===== src/rtl/iir_coef_loader.sv =====
// -----------------------------------------------------------------------------
// iir_coef_loader
//
// Purpose:
//   Collects a frame of REGSA_NUM+REGSB_NUM 32-bit coefficient beats from a
//   valid/ready stream into shadow registers. A complete, well-formed frame is
//   swapped into the active coefficient outputs atomically, one cycle after
//   the final beat. Malformed frames (short, long, or failing the optional
//   sign check) are rejected with an err strobe and never reach the outputs.
//
// Optional feature:
//   IIR_COEF_SIGN_CHECK_EN - when defined, every stored beat must be a proper
//   sign extension of its low COEF_SZ bits; one bad beat rejects the frame.
//   When undefined all 32 bits are stored verbatim.
//
// Ports:
//   clk      in   single clock, all logic on posedge
//   rstn     in   synchronous active-low reset
//   s_valid  in   write beat valid
//   s_data   in   coefficient word (32 bits)
//   s_last   in   final beat of a coefficient frame
//   s_ready  out  loader accepts beat (low only in COMMIT and during reset)
//   coefsA   out  active A coefficients, REGSA_NUM 32-bit slots
//   coefsB   out  active B coefficients, REGSB_NUM 32-bit slots
//   update   out  one-cycle strobe, new coefficient set active
//   err      out  one-cycle strobe, frame rejected
//   busy     out  frame partially received or commit/drain in progress
// -----------------------------------------------------------------------------
module iir_coef_loader #(
   parameter int REGSA_NUM = 2,
   parameter int REGSB_NUM = 2,
   parameter int COEF_SZ   = 16
) (
   input  logic                   clk,
   input  logic                   rstn,
   input  logic                   s_valid,
   input  logic [31:0]            s_data,
   input  logic                   s_last,
   output logic                   s_ready,
   output logic [REGSA_NUM*32-1:0] coefsA,
   output logic [REGSB_NUM*32-1:0] coefsB,
   output logic                   update,
   output logic                   err,
   output logic                   busy
);

   localparam int FRAME_N = REGSA_NUM + REGSB_NUM;
   localparam int CNT_W   = $clog2(FRAME_N + 1);

   localparam logic [CNT_W-1:0] CNT_ZERO = {CNT_W{1'b0}};
   localparam logic [CNT_W-1:0] CNT_ONE  = CNT_W'(1);
   localparam logic [CNT_W-1:0] LAST_IDX = CNT_W'(FRAME_N - 1);
   // Counter parks at N once the last slot is written; N+1 codes fit CNT_W.
   localparam logic [CNT_W-1:0] FULL_CNT = CNT_W'(FRAME_N);

   typedef enum logic [1:0] {
      ST_LOAD   = 2'd0,
      ST_COMMIT = 2'd1,
      ST_DRAIN  = 2'd2
   } state_t;

   state_t                   state_r;
   state_t                   state_nx_s;
   logic [CNT_W-1:0]         cnt_r;
   logic [CNT_W-1:0]         cnt_nx_s;
   logic [REGSA_NUM*32-1:0]  shadow_a_r;
   logic [REGSB_NUM*32-1:0]  shadow_b_r;
   logic [REGSA_NUM*32-1:0]  coefs_a_r;
   logic [REGSB_NUM*32-1:0]  coefs_b_r;
   logic                     update_r;
   logic                     err_r;
   logic                     busy_r;
   logic                     ready_r;
   logic                     update_nx_s;
   logic                     err_nx_s;
   logic                     busy_nx_s;
   logic                     ready_nx_s;
   logic                     accept_s;
   logic                     reject_s;
   logic                     frame_bad_s;

   // True when bits [31:COEF_SZ] all replicate bit COEF_SZ-1.
   function automatic logic sign_ext_ok(input logic [31:0] data);
      logic ok;
      ok = 1'b1;
      for (int i = 0; i < 32; i++) begin
         if ((i >= COEF_SZ) && (data[i] != data[COEF_SZ-1])) begin
            ok = 1'b0;
         end
      end
      return ok;
   endfunction

   assign accept_s = s_valid & ready_r;

`ifdef IIR_COEF_SIGN_CHECK_EN
   logic bad_r;
   logic beat_bad_s;

   // Flag a stored beat that is not a clean sign extension.
   always_comb begin
      beat_bad_s = 1'b0;
      if (accept_s && (state_r == ST_LOAD)) begin
         beat_bad_s = ~sign_ext_ok(s_data);
      end else begin
         beat_bad_s = 1'b0;
      end
   end

   // Include the current beat so a bad final beat rejects its own frame.
   assign frame_bad_s = bad_r | beat_bad_s;

   // Sticky per-frame bad flag, cleared whenever a frame closes.
   always_ff @(posedge clk) begin
      if (!rstn) begin
         bad_r <= 1'b0;
      end else if (reject_s || (state_r == ST_COMMIT)) begin
         bad_r <= 1'b0;
      end else if (beat_bad_s) begin
         bad_r <= 1'b1;
      end
   end
`else
   assign frame_bad_s = 1'b0;
`endif

   // State and beat-counter register.
   always_ff @(posedge clk) begin
      if (!rstn) begin
         state_r <= ST_LOAD;
         cnt_r   <= CNT_ZERO;
      end else begin
         state_r <= state_nx_s;
         cnt_r   <= cnt_nx_s;
      end
   end

   // Next-state, next-count and frame-reject decode.
   always_comb begin
      state_nx_s = state_r;
      cnt_nx_s   = cnt_r;
      reject_s   = 1'b0;
      case (state_r)
         ST_LOAD: begin
            if (accept_s) begin
               if (cnt_r == LAST_IDX) begin
                  if (!s_last) begin
                     // Frame overruns: swallow the rest up to s_last.
                     state_nx_s = ST_DRAIN;
                     cnt_nx_s   = FULL_CNT;
                  end else if (frame_bad_s) begin
                     reject_s = 1'b1;
                     cnt_nx_s = CNT_ZERO;
                  end else begin
                     state_nx_s = ST_COMMIT;
                     cnt_nx_s   = FULL_CNT;
                  end
               end else if (s_last) begin
                  // Short frame.
                  reject_s = 1'b1;
                  cnt_nx_s = CNT_ZERO;
               end else begin
                  cnt_nx_s = cnt_r + CNT_ONE;
               end
            end else begin
               cnt_nx_s = cnt_r;
            end
         end
         ST_COMMIT: begin
            state_nx_s = ST_LOAD;
            cnt_nx_s   = CNT_ZERO;
         end
         ST_DRAIN: begin
            if (accept_s && s_last) begin
               reject_s   = 1'b1;
               state_nx_s = ST_LOAD;
               cnt_nx_s   = CNT_ZERO;
            end else begin
               state_nx_s = ST_DRAIN;
            end
         end
         default: begin
            state_nx_s = ST_LOAD;
            cnt_nx_s   = CNT_ZERO;
         end
      endcase
   end

   // Next values of the registered status outputs.
   always_comb begin
      update_nx_s = (state_r == ST_COMMIT);
      err_nx_s    = reject_s;
      busy_nx_s   = (cnt_nx_s != CNT_ZERO) || (state_nx_s != ST_LOAD);
      ready_nx_s  = (state_nx_s != ST_COMMIT);
   end

   // Shadow capture: beat j lands in the slot counted down from the top.
   always_ff @(posedge clk) begin
      if (!rstn) begin
         shadow_a_r <= {(REGSA_NUM*32){1'b0}};
         shadow_b_r <= {(REGSB_NUM*32){1'b0}};
      end else if (accept_s && (state_r == ST_LOAD)) begin
         for (int i = 0; i < REGSA_NUM; i++) begin
            if (cnt_r == CNT_W'(REGSA_NUM - 1 - i)) begin
               shadow_a_r[i*32 +: 32] <= s_data;
            end
         end
         for (int i = 0; i < REGSB_NUM; i++) begin
            if (cnt_r == CNT_W'(FRAME_N - 1 - i)) begin
               shadow_b_r[i*32 +: 32] <= s_data;
            end
         end
      end
   end

   // Output registers; both coefficient banks flip on the COMMIT closing edge.
   always_ff @(posedge clk) begin
      if (!rstn) begin
         coefs_a_r <= {(REGSA_NUM*32){1'b0}};
         coefs_b_r <= {(REGSB_NUM*32){1'b0}};
         update_r  <= 1'b0;
         err_r     <= 1'b0;
         busy_r    <= 1'b0;
         ready_r   <= 1'b0;
      end else begin
         update_r <= update_nx_s;
         err_r    <= err_nx_s;
         busy_r   <= busy_nx_s;
         ready_r  <= ready_nx_s;
         if (state_r == ST_COMMIT) begin
            coefs_a_r <= shadow_a_r;
            coefs_b_r <= shadow_b_r;
         end
      end
   end

   assign s_ready = ready_r;
   assign coefsA  = coefs_a_r;
   assign coefsB  = coefs_b_r;
   assign update  = update_r;
   assign err     = err_r;
   assign busy    = busy_r;

endmodule


===== config.mk =====
export PLATFORM = ihp-sg13g2
export DESIGN_NAME = iir_coef_loader
export DESIGN_NICKNAME = d
export VERILOG_FILES = /design/src/rtl/iir_coef_loader.sv
export SDC_FILE = /design/constraint.sdc
export NUM_CORES = 1
export LEC_CHECK = 0
export BUFFER_PORTS_ARGS = -buffer_cell sg13g2_buf_4
export CORE_MARGIN = 22
export CORE_UTILIZATION = 50
export DETAILED_ROUTE_END_ITERATION = 10
export GPL_TIMING_DRIVEN = 0
export PLACE_DENSITY = 0.77
export RECOVER_POWER = 100
export SETUP_SLACK_MARGIN = 0.3
export SLEW_MARGIN = 20
export SYNTH_ARGS = -nofsm -noshare
export SYNTH_HDL_FRONTEND = slang
export SYNTH_SLANG_ARGS = --single-unit

===== constraint.sdc =====
create_clock -name clk -period 1.91 [get_ports clk]
set_input_delay 0.2865 -clock clk [delete_from_list [all_inputs] [get_ports clk]]
set_output_delay 0.2865 -clock clk [all_outputs]
set_load 0.01 [all_outputs]

==> run summary, run 1 <==
FINISH
--------------------------------------------------------------------------------------------------
Area grow syn2layout                                                                         28.8%
Layout Nets                                                                                   1613
Post-layout utilization of the core                                                          64.8%
Fraction of layout cells with a size suffix above 1                                          7.20%
Final non-filler cell area                                                              0.0271 mm2
Count of antenna diodes in the layout                                                            0
Layout filler cell count                                                                      2065

FLOORPLANNING
--------------------------------------------------------------------------------------------------
Total core area                                                                         0.0418 mm2
Placement Rows                                                                                  54
Total die area                                                                          0.0621 mm2
Die height                                                                                  249 um
Starting density of the core                                                                 50.3%
I/O pin total                                                                                  168
Die X                                                                                       249 um
Well-tap cell count                                                                              0

STA
--------------------------------------------------------------------------------------------------
Max-fanout violation count                                                                       0
Tightest slew margin relative to the limit                                                   88.7%
Final Hold Vio Count                                                                             0
Crit share post-route                                                                        83.8%
Slew Limit Fails                                                                                 0
Final Skew                                                                              0.00710 ns
Setup violation total in the final timing report                                                 0
Final setup TNS                                                                               0 ns
Actual slew at the worst max-slew pin                                                     0.284 ns
Hold Worst Slack                                                                          0.167 ns
Unrepaired setup endpoints after global routing                                              false
Highest clock rate                                                                         625 MHz
Final critical delay including setup and external delays                                   1.60 ns

CLOCK NETWORK
--------------------------------------------------------------------------------------------------
Deepest level of the CTS H-tree                                                                  3
TritonCTS buffer count                                                                          43
Number of buffers added for setup after CTS                                                      0
TritonCTS clock tree                                                                         built
Num Clock Sinks                                                                                265
Deepest clock path buffer count                                                                  3
Root buffer cell                                                                      sg13g2_buf_8
Clock Latency Late Sink                                                                    0.30 ns
Clock transition time at the flip-flop clock pins of the worst setup and hold paths        0.02 ns

GRT
--------------------------------------------------------------------------------------------------
Global-route wire length before repair                                                    70500 um
GRT Residual Overflow                                                                            0
Tot GR Track Use                                                                             10.1%
Number of antenna violations at the first check in global routing                                0
Pin count of the biggest net entering global routing                                             9
Number of global-route vias before repair                                                     9032

PLACE
--------------------------------------------------------------------------------------------------
Final estimated routing congestion in global placement                                       0.525
Area post-placement                                                                     0.0259 mm2
PortBufs                                                                                       166
DP HPWL                                                                                   37700 um

SYNTHESIS
--------------------------------------------------------------------------------------------------
Fraction of the mapped netlist area in simple logic gates                                    16.7%
Combinational family with the most area after synthesis                               simple AND/OR/NAND/NOR gates
Mux contribution to synthesized area                                                         11.0%
Largest area contributor in the netlist                                               sg13g2_dfrbpq_1
Syn Area/Cell                                                                             20.4 um2
Area fraction in compound gates after synthesis                                              6.14%
Flip-flop and latch count after synthesis                                                      265
Cells taking the most area after synthesis                                            sg13g2_dfrbpq_1, sg13g2_mux2_1, sg13g2_and2_1
Count of distinct cell types in the synthesized netlist                                         25
Synthesized area                                                                        0.0211 mm2
Area share of the largest cell type after synthesis                                          61.7%
Sequential element share of the synthesized area                                             61.7%
Synthesized-area fraction occupied by xor and xnor cells                                        0%
Count of yosys warnings during synthesis                                                         1
Number of instances in the synthesized netlist                                                1031

MIN PATH
--------------------------------------------------------------------------------------------------
Hold/Removal Path Class                                                                     in2reg

WORST SETUP PATH
--------------------------------------------------------------------------------------------------
Top cell family by delay on the critical path                                         buffers and inverters
Slowest Stage Delay on Critical Path                                                       0.28 ns
Critical Path Sink Type                                                                  flip-flop
Setup slack of the worst register-to-register path                                         0.31 ns
CP Launch Type                                                                           flip-flop
Most numerous cell on the critical path                                               sg13g2_buf_1
CP max-delay cell                                                                     sg13g2_buf_1
Maximum fanout encountered on the critical timing path                                           8
Required time of the critical path                                                         2.09 ns
WP buf/inv                                                                                       6
Arrival time of the worst setup path                                                       1.79 ns
Ordered list of cells on the worst path                                               buf_1, buf_1, inv_1, nand4_1, buf_1, buf_1, buf_1, mux2_1, and2_1
Critical path class                                                                        reg2reg

ROUTING
--------------------------------------------------------------------------------------------------
Total DRC errors in the routed layout                                                            0
Routed WL                                                                                 47700 um
Via Count                                                                                     8494
First-pass iteration count of the detailed router                                                4
Detailed Route Iter0 Violations                                                                366
Post-route antenna net violation count                                                           0
Vias/cell                                                                                     5.37
WL per Instance                                                                            30.2 um

POWER
--------------------------------------------------------------------------------------------------
Cell leakage power                                                                         1080 nW
Power density over the cells                                                            482 mW/mm2
Overall power consumption                                                                 0.0131 W
VDD IR-drop max                                                                            10.4 mV

JOB
--------------------------------------------------------------------------------------------------
Max_cap viols                                                                                    0

STATUS
--------------------------------------------------------------------------------------------------
Status                                                                                finished, final reports clean

-- area by class of cell --
type | count | area [um2] | area share (%)
Buffer | 78 | 621 | 2.29
Timing Repair Buffer | 237 | 2350 | 8.67
Clock buffer | 50 | 2070 | 7.64
Multi-Input combinational cell | 682 | 7130 | 26.3
Tie cell | 265 | 1920 | 7.10
Inverter | 5 | 27.2 | 0.100
Sequential cell | 265 | 13000 | 47.9
Clock inverter | 1 | 5.44 | 0.0201
-- placed cells by master (no fill, tap or decap), types with 41 or more instances in the layout --
master and n:
sg13g2_a21oi_1 132, sg13g2_and2_1 133, sg13g2_buf_1 201, sg13g2_buf_16 41, sg13g2_dfrbpq_1 265, sg13g2_dlygate4sd2_1 50, sg13g2_mux2_1 128, sg13g2_nand2_1 133
sg13g2_nand2b_1 130, sg13g2_tiehi 265
-- state kept, by name, summed over array words and instances (netlist names) --
signal      count
coefsA         64
shadow_a_r     64
err             1
busy            1
state_r         2
coefsB         64
shadow_b_r     64
cnt_r           3
update          1
s_ready         1
-- cell families (layout without fill, tap and decap cells) --
family,after synthesis,after routing
and+or+nand+nor,413,413
DFF,265,265
AOI/OAI and AO/OA,141,141
muxes,128,128
buffers and inverters,83,371
other,1,265
-- metrics by stage --
| step | instances | setup slack (ns) |
|---|---|---|
| global route | 1583 | 0.167 |
| floorplan | 1295 | 0.796 |
| finish | 1583 | 0.309 |
| CTS | 1583 | 0.305 |
| global placement | 1461 | 0.574 |
| detailed placement | 1532 | 0.249 |
-- repair_timing --
action,4_1_cts,5_1_grt
hold buffers,0,0
setup endpoints to repair,37,92
resized for setup,11,9
-- layer usage --
layer,up-vias,wire [um],global-route usage [%]
Metal4,3,1230,0.156
Metal2,3904,25200,25.3
Metal3,146,21300,16.2
Metal1,4441,-,-
Metal5,-,4,0
-- power breakdown --
group | switching [W] | internal (W) | total, W
sequential | 0.0000144 | 0.00757 | 0.00759
clock | 0.00169 | 0.00345 | 0.00514
combinational | 0.000215 | 0.000121 | 0.000336
-- cell usage after synthesis --
library cell and count:
sg13g2_dfrbpq_1 265, sg13g2_and2_1 133, sg13g2_nand2_1 133, sg13g2_a21oi_1 132, sg13g2_nand2b_1 130, sg13g2_mux2_1 128
sg13g2_buf_1 30, sg13g2_buf_2 29, sg13g2_buf_4 10, sg13g2_buf_8 6, sg13g2_inv_1 5, sg13g2_o21ai_1 5
sg13g2_nor2_1 4, sg13g2_nor3_1 4, sg13g2_buf_16 3, sg13g2_nand4_1 3, sg13g2_a21o_1 2, sg13g2_nor2b_1 2
sg13g2_a221oi_1 1, sg13g2_a22oi_1 1, sg13g2_nand3_1 1, sg13g2_nand3b_1 1, sg13g2_nor3_2 1, sg13g2_nor4_1 1
sg13g2_tiehi 1
-- path summary, 6_finish.rpt --
path / startpoint / endpoint / depth (start not counted)
max: cnt_r[0] / shadow_b_r[48] / 9
min: s_last / s_ready / 2
max reg2reg: cnt_r[0] / shadow_b_r[48] / 9
min reg2reg: shadow_b_r[47] / coefsB[47] / 2
Note: power is estimated with default switching activity, not from simulation.
==> run 2, diff against run 1 <==
- ABC_AREA: not set -> 1
- clock period: 1.91 -> 1.5 ns (I/O delays scaled with it)
==> run summary, run 2 <==
STATUS
--------------------------------------------------------------------------------------------------
Status                                                                                finished, final reports clean

WORST SETUP PATH
--------------------------------------------------------------------------------------------------
CP max-delay cell                                                                     sg13g2_dfrbpq_2
Maximum fanout encountered on the critical timing path                                           8   unchanged
Setup slack of the worst register-to-register path                                         0.18 ns   -0.13 ns
Arrival time of the worst setup path                                                       1.49 ns   -0.30 ns
Critical path class                                                                        reg2reg
CP Launch Type                                                                           flip-flop
Required time of the critical path                                                         1.67 ns   -0.42 ns
WP buf/inv                                                                                       5   -1
Slowest Stage Delay on Critical Path                                                       0.20 ns   -0.08 ns
Critical Path Sink Type                                                                  flip-flop
Top cell family by delay on the critical path                                         buffers and inverters
Ordered list of cells on the worst path                                               inv_2, nor2_1, buf_1, buf_8, buf_2, buf_1, o21ai_1, a21oi_1
Most numerous cell on the critical path                                               sg13g2_buf_1

STA
--------------------------------------------------------------------------------------------------
Min setup slack post-route                                                                0.176 ns   -0.133 ns
Final critical delay including setup and external delays                                   1.32 ns   -0.277 ns
Tightest slew margin relative to the limit                                                   88.1%   -0.59 points
Final setup TNS                                                                               0 ns   unchanged
Highest clock rate                                                                         755 MHz   +21%
Final Hold Vio Count                                                                             0   unchanged
Actual slew at the worst max-slew pin                                                     0.299 ns   +0.0149 ns
Final Skew                                                                              0.00980 ns   +0.00269 ns
Unrepaired setup endpoints after global routing                                               true
Slew Limit Fails                                                                                 0   unchanged
Crit share post-route                                                                        88.2%   +4.4 points
Setup violation total in the final timing report                                                 0   unchanged
Max-fanout violation count                                                                       0   unchanged

POWER
--------------------------------------------------------------------------------------------------
Internal power                                                                            0.0143 W   +28%
VDD IR-drop max                                                                            17.2 mV   +65%
Combinational group share of total power                                                      3.6%   +1.0 points
Power density over the cells                                                            587 mW/mm2   +22%
Switching pwr                                                                            0.00261 W   +36%
Clock network fraction of design power                                                       38.9%   -0.4 points
Overall power consumption                                                                 0.0169 W   +29%
Switching portion of total power                                                             15.5%   +0.77 points
Relative contribution of sequential cells to total power                                     57.4%   -0.7 points
Cell leakage power                                                                         1050 nW   -2.1%

FINISH
--------------------------------------------------------------------------------------------------
Count of antenna diodes in the layout                                                            0   unchanged
Layout Nets                                                                                   1736   +7.6%
Fraction of layout cells with a size suffix above 1                                          20.8%   +14 points
Layout filler cell count                                                                      1860   -9.9%
Commonest cells after routing, fill and taps aside                                    sg13g2_tiehi, sg13g2_dfrbpq_1, sg13g2_buf_1
Final cell count without fillers                                                              1706   +7.8%
Sequential cell area                                                                    0.0130 mm2   about the same
Area grow syn2layout                                                                         36.6%
Post-layout utilization of the core                                                          68.9%   +4.1 points
Most common library cell in the layout ignoring fill and taps                         sg13g2_tiehi
Footprint of the multi-input gates                                                     0.00606 mm2   -15%

ROUTING
--------------------------------------------------------------------------------------------------
Metal4 wirelength from detailed routing                                                    2460 um   +100%
WL per Instance                                                                            30.4 um   +0.67%
Metal3 Wirelength                                                                         21500 um   +0.94%
Vias/cell                                                                                     5.58   +4.1%
Routed WL                                                                                 51800 um   +8.5%
Via Count                                                                                     9528   +12%
Routed Metal2 length                                                                      27800 um   +10%
Total DRC errors in the routed layout                                                            0   unchanged
Post-route antenna net violation count                                                           0   unchanged
Detailed Route Iter0 Violations                                                                603   +65%
First-pass iteration count of the detailed router                                                4   unchanged

SYNTHESIS
--------------------------------------------------------------------------------------------------
Syn Area/Cell                                                                             19.1 um2   -6.7%
Area share of the largest cell type after synthesis                                          61.5%   -0.16 points
Count of yosys warnings during synthesis                                                         1   unchanged
Most used standard cells in the synthesized netlist                                   sg13g2_dfrbpq_1, sg13g2_a21oi_1, sg13g2_o21ai_1, sg13g2_inv_1, sg13g2_nor2_2
Count of distinct cell types in the synthesized netlist                                         24   -4.0%
Number of instances in the synthesized netlist                                                1108   +7.5%
Ys flop type                                                                          sg13g2_dfrbpq_1
Most repeated cell in the gate-level netlist after synthesis                          sg13g2_dfrbpq_1
Sequential element share of the synthesized area                                             61.5%   -0.16 points
Synthesized area                                                                        0.0211 mm2   +0.27%
Cells taking the most area after synthesis                                            sg13g2_dfrbpq_1, sg13g2_a21oi_1, sg13g2_o21ai_1
Largest area contributor in the netlist                                               sg13g2_dfrbpq_1
Flip-flop and latch count after synthesis                                                      265   unchanged

FLOORPLANNING
--------------------------------------------------------------------------------------------------
Die height                                                                                  249 um   +0.11%
Total die area                                                                          0.0622 mm2   +0.22%
I/O pin total                                                                                  168   unchanged
Well-tap cell count                                                                              0   unchanged
Total core area                                                                         0.0418 mm2   unchanged
Die X                                                                                       249 um   +0.11%
Starting density of the core                                                                 50.5%   +0.13 points
Placement Rows                                                                                  54   unchanged

CLOCK NETWORK
--------------------------------------------------------------------------------------------------
Clock transition time at the flip-flop clock pins of the worst setup and hold paths        0.02 ns   about the same
TritonCTS clock tree                                                                         built
TritonCTS buffer count                                                                          43   unchanged
Deepest level of the CTS H-tree                                                                  3   unchanged
Root buffer cell                                                                      sg13g2_buf_8
Deepest clock path buffer count                                                                  3   unchanged
Clock Latency Late Sink                                                                    0.31 ns   about the same
Num Clock Sinks                                                                                265   unchanged

GRT
--------------------------------------------------------------------------------------------------
Number of global-route vias before repair                                                     9415   +4.2%
Tot GR Track Use                                                                             10.7%   +0.51 points
Pin count of the biggest net entering global routing                                             9   unchanged
GRT Residual Overflow                                                                            0   unchanged
Global-route wire length before repair                                                    73800 um   +4.7%
Number of antenna violations at the first check in global routing                                0   unchanged

PLACE
--------------------------------------------------------------------------------------------------
DP HPWL                                                                                   39500 um   +4.8%
PortBufs                                                                                       166   unchanged
Post-place setup slack                                                                   -0.221 ns   -0.470 ns
Final estimated routing congestion in global placement                                       0.520   -1.0%
Placed cell count                                                                             1621   +5.8%

JOB
--------------------------------------------------------------------------------------------------
Max_cap viols                                                                                    0   unchanged

MIN PATH
--------------------------------------------------------------------------------------------------
Hold/Removal Path Class                                                                     in2reg

==> run 2: cell families after synthesis <==
group | count (synthesis) | synth area share (%)
and+or+nand+nor | 231 | 12.9
other | 1 | 0.0344
buffers and inverters | 223 | 8.87
AOI/OAI and AO/OA | 388 | 16.7
DFF | 265 | 61.5
==> run 2: cell type report <==
type                            instances  area share (%)
Clock inverter                          1          0.0189
Timing Repair Buffer                  283            12.4
Tie cell                              265            6.67
Buffer                                 86            4.85
Clock buffer                           50            7.19
Inverter                              137            2.80
Multi-Input combinational cell        619            21.0
Sequential cell                       265            45.0
==> run 2: path summary, 6_finish.rpt <==
kind,start,to,depth (start not counted)
setup / recovery,state_r[0],coefsB[51],8
hold / removal,s_last,s_ready,2
setup reg to reg,state_r[0],coefsB[51],8
hold reg to reg,shadow_b_r[3],shadow_b_r[3],2
==> run 2: what timing repair did <==
| action | CTS | global route |
|---|---|---|
| gates cloned | 0 | 0 |
| setup buffers | 17 | 17 |
| pin swaps | 8 | 25 |
| hold buffers | 0 | 0 |
| endpoints found under the setup margin | 237 | 207 |
| resized for setup | 112 | 107 |
==> run 2: stage by stage <==
stage / instance area [um2] / hold WS, ns
floorplan: 23000 / 0.267
global placement: 25400 / 0.276
detailed placement: 26000 / 0.282
CTS: 28700 / 0.0596
global route: 28800 / 0.0511
finish: 28800 / 0.0792
==> run 2: power by group through the flow <==
stage | logic [W] | clock network [W] | registers [W]
6_report | 0.000615 | 0.00658 | 0.00971
5_1_grt | 0.000675 | 0.00687 | 0.00971
4_1_cts | 0.000575 | 0.00660 | 0.00971
3_5_place_dp | 0.000549 | 0 | 0.00979
3_3_place_gp | 0.000506 | 0 | 0.00979
2_1_floorplan | 0.000327 | 0 | 0.00978
==> run 2: worst register-to-register path, stage by stage, from the launching register on <==
cell,delay [ns]
sg13g2_dfrbpq_2,0.20
sg13g2_inv_2,0.04
sg13g2_nor2_1,0.15
sg13g2_buf_1,0.19
sg13g2_buf_8,0.12
sg13g2_buf_2,0.09
sg13g2_buf_1,0.19
sg13g2_o21ai_1,0.11
sg13g2_a21oi_1,0.09
==> run 2: metal layers <==
layer / vias up / global-route usage (%) / share of wire [%]
Metal5: - / 0 / 0.089
Metal2: 4385 / 27.9 / 54
Metal1: 4822 / - / -
Metal4: 4 / 0.163 / 4.8
Metal3: 317 / 15.9 / 42
==> run 3, diff against run 2 <==
- PLACE_DENSITY: 0.77 -> 0.8
- clock period: 1.5 -> 1.1 ns (I/O delays scaled with it)
==> run summary, run 3 (synthesis gave the netlist of run 2 again) <==
STATUS
--------------------------------------------------------------------------------------------------
Status                                                                                complete, but fails checks
Failing checks                                                                        negative setup slack

GRT
--------------------------------------------------------------------------------------------------
Tot GR Track Use                                                                             12.9%   +2.3 points
Pin count of the biggest net entering global routing                                             9   unchanged
Number of antenna violations at the first check in global routing                                0   unchanged
Global-route wire length before repair                                                    88300 um   +20%
GRT Residual Overflow                                                                            0   unchanged
Number of global-route vias before repair                                                    10600   +13%

MIN PATH
--------------------------------------------------------------------------------------------------
Cell count of the worst hold path                                                                2   unchanged
Hold/Removal Path Class                                                                     in2reg

WORST SETUP PATH
--------------------------------------------------------------------------------------------------
Required time of the critical path                                                         1.26 ns   -0.41 ns
Maximum fanout encountered on the critical timing path                                           8   unchanged
CP Launch Type                                                                           flip-flop
Slowest Stage Delay on Critical Path                                                       0.21 ns   about the same
Ordered list of cells on the worst path                                               nor2_2, nor2b_2, and2_2, nand2_2, buf_8, buf_16, buf_16, nor2_2, nor3_2
Register-to-Register Path Depth                                                                  9   +1
Critical Path Sink Type                                                                  flip-flop
Critical path class                                                                        reg2reg
CP max-delay cell                                                                     sg13g2_dfrbpq_2
Arrival time of the worst setup path                                                       1.47 ns   -0.02 ns

FINISH
--------------------------------------------------------------------------------------------------
Commonest cells after routing, fill and taps aside                                    sg13g2_tiehi, sg13g2_dfrbpq_1, sg13g2_o21ai_1
Footprint of the multi-input gates                                                     0.00666 mm2   +9.9%
Post-layout utilization of the core                                                          78.7%   +9.8 points
Area grow syn2layout                                                                         55.9%
Fraction of layout cells with a size suffix above 1                                          36.1%   +15 points
Count of antenna diodes in the layout                                                            0   unchanged
Sequential cell area                                                                    0.0131 mm2   +0.66%
Layout filler cell count                                                                      1305   -30%
Layout Nets                                                                                   1788   +3.0%
Final non-filler cell area                                                              0.0329 mm2   +14%
Most common library cell in the layout ignoring fill and taps                         sg13g2_tiehi
Final cell count without fillers                                                              1758   +3.0%

POWER
--------------------------------------------------------------------------------------------------
Overall power consumption                                                                 0.0235 W   +39%
Power density over the cells                                                            715 mW/mm2   +22%
Cell leakage power                                                                          981 nW   -6.8%
VDD IR-drop max                                                                            12.8 mV   -26%

STA
--------------------------------------------------------------------------------------------------
Final setup TNS                                                                          -18.46 ns   -18.46 ns
Highest clock rate                                                                         767 MHz   +1.6%
Setup violation total in the final timing report                                               214   +214
Final Skew                                                                               0.0158 ns   +0.00599 ns
Tightest slew margin relative to the limit                                                   84.6%   -3.5 points
Unrepaired setup endpoints after global routing                                               true
Final Hold Vio Count                                                                             0   unchanged
Actual slew at the worst max-slew pin                                                     0.387 ns   +0.0881 ns
Final critical delay including setup and external delays                                   1.30 ns   -0.0206 ns
Slew Limit Fails                                                                                 0   unchanged
Crit share post-route                                                                         118%   +30 points
Max-fanout violation count                                                                       0   unchanged
Min setup slack post-route                                                               -0.203 ns   -0.379 ns

CLOCK NETWORK
--------------------------------------------------------------------------------------------------
Clock Latency Late Sink                                                                    0.31 ns   about the same
Deepest level of the CTS H-tree                                                                  3   unchanged
Num Clock Sinks                                                                                265   unchanged
Deepest clock path buffer count                                                                  3   unchanged
Root buffer cell                                                                      sg13g2_buf_8
Clock transition time at the flip-flop clock pins of the worst setup and hold paths        0.03 ns   about the same
TritonCTS clock tree                                                                         built
TritonCTS buffer count                                                                          43   unchanged
Number of hold buffers added after CTS                                                           0   unchanged

FLOORPLANNING
--------------------------------------------------------------------------------------------------
Starting density of the core                                                                 50.5%   unchanged
Total die area                                                                          0.0622 mm2   unchanged
Die height                                                                                  249 um   unchanged
I/O pin total                                                                                  168   unchanged
Well-tap cell count                                                                              0   unchanged
Die X                                                                                       249 um   unchanged
Total core area                                                                         0.0418 mm2   unchanged
Placement Rows                                                                                  54   unchanged

JOB
--------------------------------------------------------------------------------------------------
Max_cap viols                                                                                    0   unchanged

PLACE
--------------------------------------------------------------------------------------------------
Placed cell count                                                                             1621   unchanged
DP HPWL                                                                                   39300 um   -0.36%
Area post-placement                                                                     0.0265 mm2   +1.8%
PortBufs                                                                                       166   unchanged
Final estimated routing congestion in global placement                                       0.513   -1.2%

ROUTING
--------------------------------------------------------------------------------------------------
Detailed Route Iter0 Violations                                                               1316   +120%
WL per Instance                                                                            41.1 um   +35%
Vias/cell                                                                                     6.62   +19%
Post-route antenna net violation count                                                           0   unchanged
Total DRC errors in the routed layout                                                            0   unchanged
Routed WL                                                                                 72300 um   +40%
First-pass iteration count of the detailed router                                                5   +1
Via Count                                                                                    11600   +22%

## run 3: stage by stage
step	setup slack, ns	hold WS [ns]
4_1_cts	-0.0203	0.00195
5_1_grt	-0.239	0.00485
3_5_place_dp	-0.563	0.283
2_1_floorplan	0.102	0.245
3_3_place_gp	-0.0331	0.277
6_report	-0.203	0.0180
## run 3: layer usage
layer	GRT usage, %	wire (um)	vias to the layer above
Metal5	0	157	-
Metal4	2.02	9520	31
Metal3	17.9	27300	1013
Metal2	33.7	35300	5669
Metal1	-	-	4929
## run 3: what timing repair did
item	4_1_cts	5_1_grt
pin swaps	55	36
setup buffers	52	34
gates cloned	0	0
gates resized for setup	343	222
endpoints found under the setup margin	274	375
## run 3: worst paths after layout
check / to / startpoint / slack, ns
hold reg to reg: coefsA[50] / shadow_a_r[50] / 0.30
hold / removal: s_ready / s_last / 0.02
setup / recovery: shadow_b_r[35] / state_r[0] / -0.20
setup reg to reg: shadow_b_r[35] / state_r[0] / -0.20
## run 3: final cells by class
type                    instances  area share (%)
plain buffers                  86            6.77
inverters                     137            2.52
flip-flops and latches        265            39.7
tie cells                     265            5.84
repair buffers                335            18.6
multi-input cells             619            20.2
clock buffers                  50            6.29
clock inverters                 1          0.0165
## run 3: power breakdown
part | internal [W] | switching, W
Combinational | 0.000357 | 0.000705
Sequential | 0.0132 | 0.0000544
Clock | 0.00600 | 0.00323
## run 3: worst max-delay path, delay by kind of cell (launching register included)
| kind | cells | cell delay [ns] |
|---|---|---|
| buffers and inverters | 3 | 0.29 |
| AND/OR/NAND/NOR | 6 | 0.66 |
| flip-flops | 1 | 0.21 |
